File: config.mk
export PLATFORM = ihp-sg13g2
export DESIGN_NAME = gpio_expander_wb_flat
export DESIGN_NICKNAME = d
export VERILOG_FILES = /design/src/rtl/gpio_expander_wb_if.sv /design/src/rtl/gpio_expander_wb.sv /design/src/flat_wrapper.sv
export SDC_FILE = /design/constraint.sdc
export NUM_CORES = 1
export LEC_CHECK = 0
export BUFFER_PORTS_ARGS = -buffer_cell sg13g2_buf_4
export CAP_MARGIN = 40
export CORE_UTILIZATION = 52
export CTS_CLUSTER_SIZE = 7
export DETAILED_ROUTE_END_ITERATION = 12
export PLACE_DENSITY = 0.78
export SYNTH_ARGS = -nofsm -noshare
export SYNTH_HDL_FRONTEND = slang
export SYNTH_SLANG_ARGS = --single-unit
export TNS_END_PERCENT = 50
File: constraint.sdc
create_clock -name wb_clk_i -period 1.1 [get_ports wb_clk_i]
set_input_delay 0.11 -clock wb_clk_i [delete_from_list [all_inputs] [get_ports wb_clk_i]]
set_output_delay 0.11 -clock wb_clk_i [all_outputs]
set_load 0.01 [all_outputs]
File: src/rtl/gpio_expander_wb_if.sv
// Wishbone classic slave bus bundle for the GPIO expander.
// The bus master drives the strobe, address and write data; the expander returns ack and read data.
interface gpio_expander_wb_if;
    logic        wbs_stb_i;
    logic        wbs_cyc_i;
    logic        wbs_we_i;
    logic [3:0]  wbs_sel_i;
    logic [31:0] wbs_adr_i;
    logic [31:0] wbs_dat_i;
    logic        wbs_ack_o;
    logic [31:0] wbs_dat_o;

    modport master (
        output wbs_stb_i, wbs_cyc_i, wbs_we_i, wbs_sel_i, wbs_adr_i, wbs_dat_i,
        input  wbs_ack_o, wbs_dat_o
    );

    modport slave (
        input  wbs_stb_i, wbs_cyc_i, wbs_we_i, wbs_sel_i, wbs_adr_i, wbs_dat_i,
        output wbs_ack_o, wbs_dat_o
    );
endinterface

File: src/rtl/gpio_expander_wb.sv
// Wishbone GPIO expander: atomic output ops, output enables, synchronised inputs,
// sticky edge interrupts and a heartbeat square wave.
module gpio_expander_wb #(
    parameter int unsigned NPINS       = 32,
    parameter int unsigned SYNC_STAGES = 2,
    parameter int unsigned HB_DIV      = 12500000,
    parameter logic [31:0] VERSION     = 32'h0002_0000
) (
    input  logic               wb_clk_i,
    input  logic               wb_rst_ni,
    gpio_expander_wb_if.slave  wbs,
    input  logic [NPINS-1:0]   gpi,
    output logic [NPINS-1:0]   gpo,
    output logic [NPINS-1:0]   gpio_oeb,
    output logic               irq_o,
    output logic               hb_o
);
    localparam logic [3:0]  REG_DATA_OUT = 4'h0;
    localparam logic [3:0]  REG_OUT_SET  = 4'h1;
    localparam logic [3:0]  REG_OUT_CLR  = 4'h2;
    localparam logic [3:0]  REG_OUT_TGL  = 4'h3;
    localparam logic [3:0]  REG_OE       = 4'h4;
    localparam logic [3:0]  REG_DATA_IN  = 4'h5;
    localparam logic [3:0]  REG_RISE_EN  = 4'h6;
    localparam logic [3:0]  REG_FALL_EN  = 4'h7;
    localparam logic [3:0]  REG_IRQ_STAT = 4'h8;
    localparam logic [3:0]  REG_ID       = 4'h9;
    localparam logic [31:0] HB_LAST      = 32'(HB_DIV - 32'd1);

    function automatic logic [31:0] widen(input logic [NPINS-1:0] x);
        logic [31:0] w;
        w           = 32'd0;
        w[NPINS-1:0] = x;
        return w;
    endfunction

    function automatic logic [NPINS-1:0] narrow(input logic [31:0] x);
        return x[NPINS-1:0];
    endfunction

    logic [NPINS-1:0]                  data_out_q, data_out_d;
    logic [NPINS-1:0]                  oe_q, oe_d;
    logic [NPINS-1:0]                  rise_en_q, rise_en_d;
    logic [NPINS-1:0]                  fall_en_q, fall_en_d;
    logic [NPINS-1:0]                  irq_status_q, irq_status_d;
    logic [SYNC_STAGES-1:0][NPINS-1:0] sync_q, sync_d;
    logic [NPINS-1:0]                  prev_in_q, prev_in_d;
    logic [31:0]                       hb_cnt_q, hb_cnt_d;
    logic                              hb_q, hb_d;
    logic                              ack_q, ack_d;
    logic [31:0]                       dat_o_q, dat_o_d;

    logic             acc_s, wr_s;
    logic [3:0]       reg_idx_s;
    logic [31:0]      byte_mask_s, wbits_s, rdata_s;
    logic [NPINS-1:0] sync_in_s, rise_s, fall_s, irq_w1c_s;
    logic             unused_adr_s;

    assign unused_adr_s = ^{wbs.wbs_adr_i[31:6], wbs.wbs_adr_i[1:0]};

    // Bus decode, register next-state, input edge detection and heartbeat.
    always_comb begin
        acc_s       = wbs.wbs_stb_i & wbs.wbs_cyc_i & ~ack_q;
        wr_s        = acc_s & wbs.wbs_we_i;
        reg_idx_s   = wbs.wbs_adr_i[5:2];
        byte_mask_s = {{8{wbs.wbs_sel_i[3]}}, {8{wbs.wbs_sel_i[2]}},
                       {8{wbs.wbs_sel_i[1]}}, {8{wbs.wbs_sel_i[0]}}};
        // Unselected bytes behave as zero data for the atomic and W1C registers.
        wbits_s     = wbs.wbs_dat_i & byte_mask_s;

        sync_in_s = sync_q[SYNC_STAGES-1];
        rise_s    = sync_in_s & ~prev_in_q;
        fall_s    = ~sync_in_s & prev_in_q;
        sync_d    = {sync_q[SYNC_STAGES-2:0], gpi};
        prev_in_d = sync_in_s;

        data_out_d = data_out_q;
        oe_d       = oe_q;
        rise_en_d  = rise_en_q;
        fall_en_d  = fall_en_q;
        irq_w1c_s  = '0;
        if (wr_s) begin
            case (reg_idx_s)
                REG_DATA_OUT: data_out_d = narrow((widen(data_out_q) & ~byte_mask_s) | wbits_s);
                REG_OUT_SET:  data_out_d = data_out_q | narrow(wbits_s);
                REG_OUT_CLR:  data_out_d = data_out_q & ~narrow(wbits_s);
                REG_OUT_TGL:  data_out_d = data_out_q ^ narrow(wbits_s);
                REG_OE:       oe_d       = narrow((widen(oe_q) & ~byte_mask_s) | wbits_s);
                REG_RISE_EN:  rise_en_d  = narrow((widen(rise_en_q) & ~byte_mask_s) | wbits_s);
                REG_FALL_EN:  fall_en_d  = narrow((widen(fall_en_q) & ~byte_mask_s) | wbits_s);
                REG_IRQ_STAT: irq_w1c_s  = narrow(wbits_s);
                default:      irq_w1c_s  = '0;
            endcase
        end else begin
            irq_w1c_s = '0;
        end
        // A new enabled edge wins over a same-cycle clear of that bit.
        irq_status_d = (irq_status_q & ~irq_w1c_s) | (rise_s & rise_en_q) | (fall_s & fall_en_q);

        case (reg_idx_s)
            REG_DATA_OUT: rdata_s = widen(data_out_q);
            REG_OE:       rdata_s = widen(oe_q);
            REG_DATA_IN:  rdata_s = widen(sync_in_s);
            REG_RISE_EN:  rdata_s = widen(rise_en_q);
            REG_FALL_EN:  rdata_s = widen(fall_en_q);
            REG_IRQ_STAT: rdata_s = widen(irq_status_q);
            REG_ID:       rdata_s = VERSION;
            default:      rdata_s = 32'd0;
        endcase
        ack_d   = acc_s;
        dat_o_d = acc_s ? rdata_s : 32'd0;

        if (hb_cnt_q == HB_LAST) begin
            hb_cnt_d = 32'd0;
            hb_d     = ~hb_q;
        end else begin
            hb_cnt_d = hb_cnt_q + 32'd1;
            hb_d     = hb_q;
        end
    end

    // State registers with synchronous active-low reset.
    always_ff @(posedge wb_clk_i) begin
        if (!wb_rst_ni) begin
            data_out_q   <= '0;
            oe_q         <= '0;
            rise_en_q    <= '0;
            fall_en_q    <= '0;
            irq_status_q <= '0;
            sync_q       <= '0;
            prev_in_q    <= '0;
            hb_cnt_q     <= 32'd0;
            hb_q         <= 1'b0;
            ack_q        <= 1'b0;
            dat_o_q      <= 32'd0;
        end else begin
            data_out_q   <= data_out_d;
            oe_q         <= oe_d;
            rise_en_q    <= rise_en_d;
            fall_en_q    <= fall_en_d;
            irq_status_q <= irq_status_d;
            sync_q       <= sync_d;
            prev_in_q    <= prev_in_d;
            hb_cnt_q     <= hb_cnt_d;
            hb_q         <= hb_d;
            ack_q        <= ack_d;
            dat_o_q      <= dat_o_d;
        end
    end

    assign wbs.wbs_ack_o = ack_q;
    assign wbs.wbs_dat_o = dat_o_q;
    assign gpo           = data_out_q;
    assign gpio_oeb      = ~oe_q;
    assign irq_o         = |irq_status_q;
    assign hb_o          = hb_q;
endmodule

File: src/flat_wrapper.sv
// flat-port wrapper written by rule: the top's interface ports become plain ports
module gpio_expander_wb_flat 
#(
    parameter int unsigned NPINS       = 32,
    parameter int unsigned SYNC_STAGES = 2,
    parameter int unsigned HB_DIV      = 12500000,
    parameter logic [31:0] VERSION     = 32'h0002_0000
)
  (wb_clk_i, wb_rst_ni, gpi, gpo, gpio_oeb, irq_o, hb_o, wbs_wbs_stb_i, wbs_wbs_cyc_i, wbs_wbs_we_i, wbs_wbs_sel_i, wbs_wbs_adr_i, wbs_wbs_dat_i, wbs_wbs_ack_o, wbs_wbs_dat_o);
  gpio_expander_wb_if wbs_i ();
  input  logic wb_clk_i;
  input  logic wb_rst_ni;
  input  logic [NPINS-1:0] gpi;
  output logic [NPINS-1:0] gpo;
  output logic [NPINS-1:0] gpio_oeb;
  output logic irq_o;
  output logic hb_o;
  input wire logic [$bits(wbs_i.wbs_stb_i)-1:0] wbs_wbs_stb_i;
  input wire logic [$bits(wbs_i.wbs_cyc_i)-1:0] wbs_wbs_cyc_i;
  input wire logic [$bits(wbs_i.wbs_we_i)-1:0] wbs_wbs_we_i;
  input wire logic [$bits(wbs_i.wbs_sel_i)-1:0] wbs_wbs_sel_i;
  input wire logic [$bits(wbs_i.wbs_adr_i)-1:0] wbs_wbs_adr_i;
  input wire logic [$bits(wbs_i.wbs_dat_i)-1:0] wbs_wbs_dat_i;
  output wire logic [$bits(wbs_i.wbs_ack_o)-1:0] wbs_wbs_ack_o;
  output wire logic [$bits(wbs_i.wbs_dat_o)-1:0] wbs_wbs_dat_o;
  assign wbs_i.wbs_stb_i = wbs_wbs_stb_i;
  assign wbs_i.wbs_cyc_i = wbs_wbs_cyc_i;
  assign wbs_i.wbs_we_i = wbs_wbs_we_i;
  assign wbs_i.wbs_sel_i = wbs_wbs_sel_i;
  assign wbs_i.wbs_adr_i = wbs_wbs_adr_i;
  assign wbs_i.wbs_dat_i = wbs_wbs_dat_i;
  assign wbs_wbs_ack_o = wbs_i.wbs_ack_o;
  assign wbs_wbs_dat_o = wbs_i.wbs_dat_o;
  gpio_expander_wb #(.NPINS(NPINS), .SYNC_STAGES(SYNC_STAGES), .HB_DIV(HB_DIV), .VERSION(VERSION)) u_core (.wb_clk_i(wb_clk_i), .wb_rst_ni(wb_rst_ni), .wbs(wbs_i), .gpi(gpi), .gpo(gpo), .gpio_oeb(gpio_oeb), .irq_o(irq_o), .hb_o(hb_o));
endmodule
## After elaboration in Yosys (flattened, before gate mapping)

Cells that the tools add are included.

| storage, ports and cells | value |
|---|---|
| flip-flop bits (word level) | 322 |
| bits of input ports | 105 |
| output and inout bits | 99 |
| logic and storage cells | 67 |

| operators by class | value |
|---|---|
| add/sub/neg operators | 1 |
| eq/ne operators | 10 |
| multiplexer cells | 4 |
| bitwise logic cells | 31 |
| reduce and logical (&&, ||, !) cells | 9 |

Operators with widths:

| cell | number |
|---|---|
| 32-bit AND | 11 |
| 32-bit bitwise OR | 7 |
| 32-bit one-hot mux with 7 select lines | 1 |
| 32-bit inverter | 6 |
| 32-bit one-hot mux with 4 select lines | 1 |
| 32-bit two-way mux | 2 |
| 32-bit by 1-bit adder with 32-bit output, second input constant | 1 |
| 32-bit by 24-bit equality test with 1-bit output, second input constant | 1 |
| 32-bit OR reduction | 1 |
| 32-bit bitwise XOR | 1 |
| 4-bit by 3-bit equality test with 1-bit output, second input constant | 4 |
| 2-bit AND reduction | 5 |
| 4-bit by 2-bit equality test with 1-bit output, second input constant | 2 |
| 4-bit equality test, second input constant | 2 |
| 4-bit by 1-bit equality test with 1-bit output, second input constant | 1 |
| 4-bit zero test | 1 |
| 4-bit nonzero test | 1 |
| 1-bit AND | 3 |
| 1-bit inverter | 3 |
| 2-bit OR reduction | 1 |

## Depth between registers and ports, before layout

Gate-level depths: netlist (run 1).

| logic depth | value |
|---|---|
| depth in word-level cells | 8 |
| gate-level depth with buffers | 9 |

## Worst setup path before layout (run 1)

OpenSTA, ideal clock, no wires.

| path | value |
|---|---|
| path type | register -> register |
| start | register u_core.hb_cnt_q[0] |
| end | register u_core.hb_cnt_q[14] |
| arrival | 1.059 ns |
| setup slack | -0.079 ns |
| cell stages (with the launch flop) | 10 |
| buffers on the path | 4 |
| clock period less this slack | 1.179 ns |
| cell sequence | dfrbpq_1 buf_8 and4_1 buf_2 nand2_1 nor4_1 nand2b_1 buf_8 buf_8 nor2_1 |

| on the way | value |
|---|---|
| longest elaborated chain between the ends | 2 |

RTL lines:

| element | line | RTL |
|---|---|---|
| start, declared | gpio_expander_wb.sv:48 | `logic [31:0] hb_cnt_q, hb_cnt_d;` |
| start signal, assigned | gpio_expander_wb.sv:144 | `hb_cnt_q <= hb_cnt_d;` |
| parallel branches: the longest is 2 deep, another holds 32-bit by 1-bit adder with 32-bit output | -- |  |

Several ways; the timed one is not identified.
A chain may end at the register's enable or synchronous reset.

## Final worst setup path (run 1)

| path | value |
|---|---|
| start | register u_core.irq_status_q[22] |
| end | output irq_o |

| on the way | value |
|---|---|
| longest elaborated chain between the ends | 1 |

RTL lines:

| element | line | RTL |
|---|---|---|
| start, declared | gpio_expander_wb.sv:45 | `logic [NPINS-1:0] irq_status_q, irq_status_d;` |
| start signal, assigned | gpio_expander_wb.sv:141 | `irq_status_q <= irq_status_d;` |
| 32-bit OR reduction | gpio_expander_wb.sv:155 | `assign irq_o = \|irq_status_q;` |
| end, declared | flat_wrapper.sv:16 | `output logic irq_o;` |

No other way between the ends.

==> results.md, run 1 <==
* Yosys warnings at 1
* Run status: finished, violations left
* Crit path arrival time at 1.26 ns
* Crit path largest cell delay at 0.24 ns
* Post-DR vias/cell at 5.64
* Drc violations at 0
* Initial antenna violation count at 0
* CTS Buf Count at 55
* Commonest non-fill, non-tap cell in the layout: tiehi
* Worst r2r dst: u_core.fall_en_q[5]
* VDD IR-drop max at 24.4 mV
* Most frequent cells in the layout: tiehi, dfrbpq_1, and2_1
* FP Rows at 60
* Final WS setup at -0.275 ns
* Largest net degree at the start of global routing at 9
* DR pass1 iterations at 4
* Routed vias at 12400
* Fin Hold WS at 0.0643 ns
* Clock Latency Late Sink at 0.32 ns
* CTS tree: built
* Fmax at 727 MHz
* Rel. slew slack at 0.894
* Final wirelength at 59600 um
* Tcrit/Tclk final at 1.25
* Layout area overhead at 36.8%
* Cell Pwr Density at 736 nW/um2
* Die height at 265 um
* Critical Path Start Type: register
* Netlist cell types at 32
* Post-Syn Area at 27400 um2
* Gr ovfl total at 0
* Comb power frac at 0.041
* Critical path origin: u_core.irq_status_q[22]
* FF-to-FF path depth at 8
* Worst Setup Path Type: register to output pin
* Post-route cell area at 37500 um2
* Area fraction of the dominant cell type after synthesis at 0.576
* Max-cap violation count at 0
* Register bit count reported by yosys at 322
* Setup violations, final at 217
* IO Pins at 204
* Core box area at 51900 um2
* Worst EP required at 0.99 ns
* Root Buffer: buf_8
* Most common flop cell mapped by yosys: dfrbpq_1
* DRT Metal2 WL at 31400 um
* Hold Crit Class: input pin to register
* Pre-CTS setup slack at -0.276 ns
* Switching pwr at 4.13 mW
* DIE AREA at 70000 um2
* Switch share at 0.150
* Share of layout cells above drive strength 1 at 0.180
* Metal4 wire length at 2970 um
* Leak at 1200 nW
* # clock sinks at 322
* Worst setup path end: irq_o
* Reg2reg setup slack at -0.26 ns
* Max-fanout violation count at 0
* Crit. End Element: output pin
* Tmin final at 1.37 ns
* RSZ-0062 raised after global routing: yes
* Clk slew on worst S/H paths at 0.03 ns
* Mapped Cells at 1485
* DRT iter0 DRCs at 806
* Failing checks: negative setup slack
* Clock Power Share at 0.375
* Cell Chain, Critical Path: nor4_1 > nand4_1 > or2_1 > buf_4
* First-pass GRT wire length at 91000 um
* Reg2reg start: u_core.wbs.wbs_ack_o
* Antenna cells at 0
* Synth area leaders: dfrbpq_1, and2_1, mux2_1
* Fin nets at 2310
* Measured slew at the worst slew-check pin at 0.266 ns
* H-tree Lvls at 3
* WL per Instance at 27.0 um
* Layout Skew at 0.00840 ns
* Biggest area consumer among synthesized cells: dfrbpq_1
* Max FO, Critical Path at 3
* Metal3 wire len at 25200 um
* IO Port Bufs at 175
* Flop pwr share at 0.584
* HPWL Detailed at 45100 um
* Max stage delay cell, worst path: nor4_1
* Die width at 265 um
* P_int at 23.5 mW
* Slew Viols, Final at 0
* Initial core utilization at 0.528
* Final Hold Fails at 0
* Routability cong. at 0.490
* Avg Cell Area, Syn at 18.5 um2
* GRT Overall Usage at 0.111
* Post-detailed-route count of antenna-violating nets at 0
* Tapcell Cnt at 0
* Register area share after synthesis at 0.576
* Vias in the first global route at 12800
* Dpl cell area at 33800 um2
* Maximum clock path buffer count at 3
==> how the worst min path moves through the flow <==
stage,slack (ns),from,endpoint,cells after the start
final,0.06,wbs_wbs_dat_i[17],u_core.rise_en_q[17],3
after global routing,0.03,wbs_wbs_dat_i[4],u_core.oe_q[4],3
after CTS,0.04,wbs_wbs_dat_i[1],u_core.oe_q[1],3
after detailed placement,0.25,u_core.sync_d[56],u_core.prev_in_d[24],1
after global placement,0.25,u_core.sync_d[47],u_core.prev_in_d[15],1
after floorplan,0.20,gpi[0],u_core.sync_d[32],1
==> area by class of cell <==
cell class / instances / area, um2
flip-flops and latches: 322 / 15800
fillers: 2240 / 14400
multi-input cells: 1009 / 10700
repair buffers: 453 / 6080
clock buffers: 57 / 2390
tie cells: 322 / 2340
inverters: 42 / 229
==> power groups by stage <==
stage / Clock, mW / Combinational [mW] / Sequential (mW)
global placement: 0 / 0.950 / 16.2
detailed placement: 0 / 0.966 / 16.2
floorplan: 0 / 0.501 / 16.2
finish: 10.4 / 1.13 / 16.1
global route: 10.8 / 1.24 / 16.1
CTS: 10.4 / 1.08 / 16.1
==> Yosys cell counts, types with 4 or more instances <==
cell type  number
nor2_1         70
inv_1          42
buf_2          32
nor2b_1        99
buf_8           4
nand2b_1       33
or2_1           4
nor4_1         15
a21oi_1        70
xnor2_1        10
nor4_2          5
nand4_1        15
dfrbpq_1      322
buf_1          72
xor2_1         20
nand2_1        43
nand3_1        56
nor3_1          6
and2_1        227
mux2_1         96
a22oi_1       160
o21ai_1        66
==> stage by stage <==
step / cells / utilization / setup TNS (ns) / total power [mW]
3_3_place_gp: 2107 / 0.652 / -26.72 / 17.2
2_1_floorplan: 1806 / - / -0.353 / 16.7
3_5_place_dp: 2107 / 0.652 / -31.53 / 17.2
6_report: 2205 / 0.722 / -36.71 / 27.6
5_1_grt: 2205 / 0.722 / -57.67 / 28.2
4_1_cts: 2203 / 0.719 / -32.54 / 27.6
==> kinds of logic (layout without fill, tap and decap cells) <==
kind of cell,Yosys count,in the layout,share of synthesized area
AOI/OAI and AO/OA,296,296,0.108
xor gates and xnor gates,30,30,0.0159
buffers and inverters,153,552,0.0430
DFF,322,322,0.576
muxes,96,96,0.0636
other,1,322,0.000265
and+or+nand+nor,587,587,0.193
==> per-layer routing <==
layer	part of all wire	vias up	GRT usage
Metal5	0	-	0
Metal4	0.050	0	0.00462
Metal3	0.42	411	0.168
Metal2	0.53	5533	0.281
Metal1	-	6488	-
==> what timing repair did <==
action                                 4_1_cts  5_1_grt
pin swaps                                   85       24
hold buffers                                33        0
setup endpoints to repair                  220      220
gates resized for setup                     67       22
setup buffers                                6        2
cloned                                       0        0
endpoints found under the hold margin       33        0
==> registers in the layout, indices dropped and copies added (netlist names) <==
name,count
u_core.gpo,32
u_core.hb_cnt_q,32
u_core.rise_en_q,32
u_core.wbs.wbs_ack_o,1
u_core.oe_q,32
u_core.prev_in_d,32
u_core.fall_en_q,32
u_core.hb_o,1
u_core.sync_d,32
u_core.wbs.wbs_dat_o,32
u_core.prev_in_q,32
u_core.irq_status_q,32
==> worst max-delay path, delay by kind of cell, from the launching register on <==
kind | cells | cell delay, ns
buffers and inverters | 1 | 0.09
flip-flops | 1 | 0.19
AND/OR/NAND/NOR | 3 | 0.66
Power figures use the tool's default switching activity.
==> inputs of run 2 (changes only) <==
Settings changed: CORE_UTILIZATION 52 to 40, PLACE_DENSITY 0.78 to unset, TNS_END_PERCENT 50 to 10.
==> run 2 against run 1 <==
  * The flow still finishes with violations (negative setup slack)
  * Fmax increased by 3.5%
  * Register-to-register slack improved by 0.17 ns
  * Core utilization decreased by 16 points
  * Die area increased by 26%
  * Sequential share of layout area decreased by 0.27 points
  * Highest routed layer unchanged
  * Clock power about the same
==> results.md, run 2 (same netlist as run 1, synthesis figures left out) <==
* Run status: finished, violations left
* Failing checks: negative setup slack
* Initial antenna violation count at 0 (unchanged)
* Post-Layout Cell Count at 2217 (+0.54%)
* Crit path arrival time at 1.22 ns (-0.04 ns)
* Hold Crit Class: input pin to register
* Crit. End Element: output pin
* Power Total at 27.7 mW (+0.47%)
* Clock Latency Late Sink at 0.33 ns (about the same)
* Vias in the first global route at 12600 (-1.4%)
* DRT iter0 DRCs at 593 (-26%)
* First-pass GRT wire length at 92500 um (+1.7%)
* Die width at 297 um (+12%)
* DR pass1 iterations at 5 (+1)
* Initial core utilization at 0.408 (-0.119)
* # clock sinks at 322 (unchanged)
* HPWL Detailed at 46700 um (+3.5%)
* Root Buffer: buf_8
* Routed vias at 12000 (-3.2%)
* Clk slew on worst S/H paths at 0.02 ns (about the same)
* DRT Metal2 WL at 33300 um (+5.8%)
* DP Cell Count at 2117 (+0.47%)
* Fin nets at 2322 (+0.52%)
* VDD IR-drop max at 32.9 mV (+35%)
* CTS Buf Count at 55 (unchanged)
* Maximum clock path buffer count at 3 (unchanged)
* Drc violations at 0 (unchanged)
* WL per Instance at 27.5 um (+1.6%)
* Max-fanout violation count at 0 (unchanged)
* Routability cong. at 0.511 (+4.2%)
* Slew Viols, Final at 0 (unchanged)
* Cell Pwr Density at 734 nW/um2 (-0.28%)
* Worst Hold Depth at 3 (unchanged)
* Antenna cells at 0 (unchanged)
* Worst r2r dst: u_core.oe_q[11]
* Layout Skew at 0.0110 ns (+0.00262 ns)
* H-tree Lvls at 3 (unchanged)
* Max FO, Critical Path at 3 (unchanged)
* Total negative slack at -8.93 ns (+27.77 ns)
* Measured slew at the worst slew-check pin at 0.257 ns (-0.00876 ns)
* Metal3 wire len at 26200 um (+4.1%)
* Die height at 297 um (+12%)
* Gr ovfl total at 0 (unchanged)
* Setup violations, final at 181 (-17%)
* Reg2reg setup slack at -0.09 ns (+0.17 ns)
* HP Start: wbs_wbs_dat_i[28]
* GRT Overall Usage at 0.0894 (-0.0213)
* Final wirelength at 60900 um (+2.1%)
* Commonest non-fill, non-tap cell in the layout: tiehi
* CTS tree: built
* IO Pins at 204 (unchanged)
* Metal4 wire length at 1380 um (-53%)
* FP Rows at 68 (+13%)
* Dpl cell area at 34100 um2 (+0.76%)
* RSZ-0062 raised after global routing: yes
* Share of layout cells above drive strength 1 at 0.190 (+0.0103)
* Post-detailed-route count of antenna-violating nets at 0 (unchanged)
* Critical Path Start Type: register
* Tapcell Cnt at 0 (unchanged)
* Hold EP: u_core.fall_en_q[28]
* Max-cap violation count at 0 (unchanged)
* Rel. slew slack at 0.897 (+0.00350)
* Worst Setup Path Type: register to output pin
* Tcrit/Tclk final at 1.21 (-0.0427)
* IO Port Bufs at 175 (unchanged)
* Final Hold Fails at 0 (unchanged)
* FF-to-FF path depth at 8 (unchanged)
* DIE AREA at 88100 um2 (+26%)
* Reg2reg start: u_core.wbs.wbs_ack_o
* Post-DR vias/cell at 5.43 (-3.7%)
* Core box area at 67100 um2 (+29%)
* Post-route cell area at 37800 um2 (+0.76%)
* Fmax at 753 MHz (+3.5%)
* Most frequent cells in the layout: tiehi, dfrbpq_1, and2_1
* Worst EP required at 0.99 ns (about the same)
* Final WS setup at -0.228 ns (+0.0470 ns)
* Tmin final at 1.33 ns (-0.0470 ns)
* Layout area overhead at 37.9%
* Leak at 2120 nW (+76%)
* Largest net degree at the start of global routing at 9 (unchanged)
## run 2: cell count changes in the layout (fill, tap and decap cells not counted), sizes merged
cell	change
dlygate4sd3	-1
buf	+13
## run 2: stage by stage
stage / hold slack, ns / util / setup slack, ns
floorplan: 0.201 / - / -0.0140
global placement: 0.252 / 0.508 / -0.149
detailed placement: 0.251 / 0.508 / -0.158
CTS: 0.0249 / 0.556 / -0.260
global route: 0.0200 / 0.563 / -0.330
finish: 0.0609 / 0.563 / -0.228
## run 2: worst max path at each step
stage / startpoint / to / depth (start not counted)
final: u_core.irq_status_q[6] / irq_o / 4
after global placement: wbs_wbs_adr_i[4] / u_core.wbs.wbs_dat_o[25] / 9
after detailed placement: wbs_wbs_adr_i[4] / u_core.wbs.wbs_dat_o[26] / 9
after CTS: u_core.irq_status_q[22] / irq_o / 5
after floorplan: u_core.hb_cnt_q[0] / u_core.hb_cnt_q[14] / 9
after global routing: u_core.irq_status_q[23] / irq_o / 5
## run 2: metal layers
layer | vias to the layer above | part of all wire | GRT usage
Metal1 | 6532 | - | -
Metal2 | 5281 | 0.55 | 0.224
Metal3 | 226 | 0.43 | 0.141
Metal4 | 0 | 0.023 | 0.000484
Metal5 | - | 0 | 0
## run 2: area by class of cell
class,instances,area [um2]
fill,3558,29300
timing repair buffer,465,6340
multi-input combinational,1009,10700
tie,322,2340
sequential,322,15800
clock buffer,57,2390
inverter,42,229
## run 2: critical path, cell delays in order (launching register included)
cell and delay [ns]:
dfrbpq_1 0.20, nor4_1 0.26, nand4_1 0.16, or2_1 0.17, buf_4 0.10
## run 2: repair_timing
action                                  4_1_cts  5_1_grt
resized for setup                            48       52
endpoints found under the setup margin      173      218
setup buffers                                10        5
pin swaps                                    53       29
endpoints found under the hold margin        32        0
hold buffers                                 32        0
## run 2: report_power, final
part           total (mW)  switching [mW]  internal [mW]
registers            16.1          0.0616           16.0
logic                1.14           0.611          0.532
clock network        10.5            3.57           6.90
total                27.7            4.24           23.5
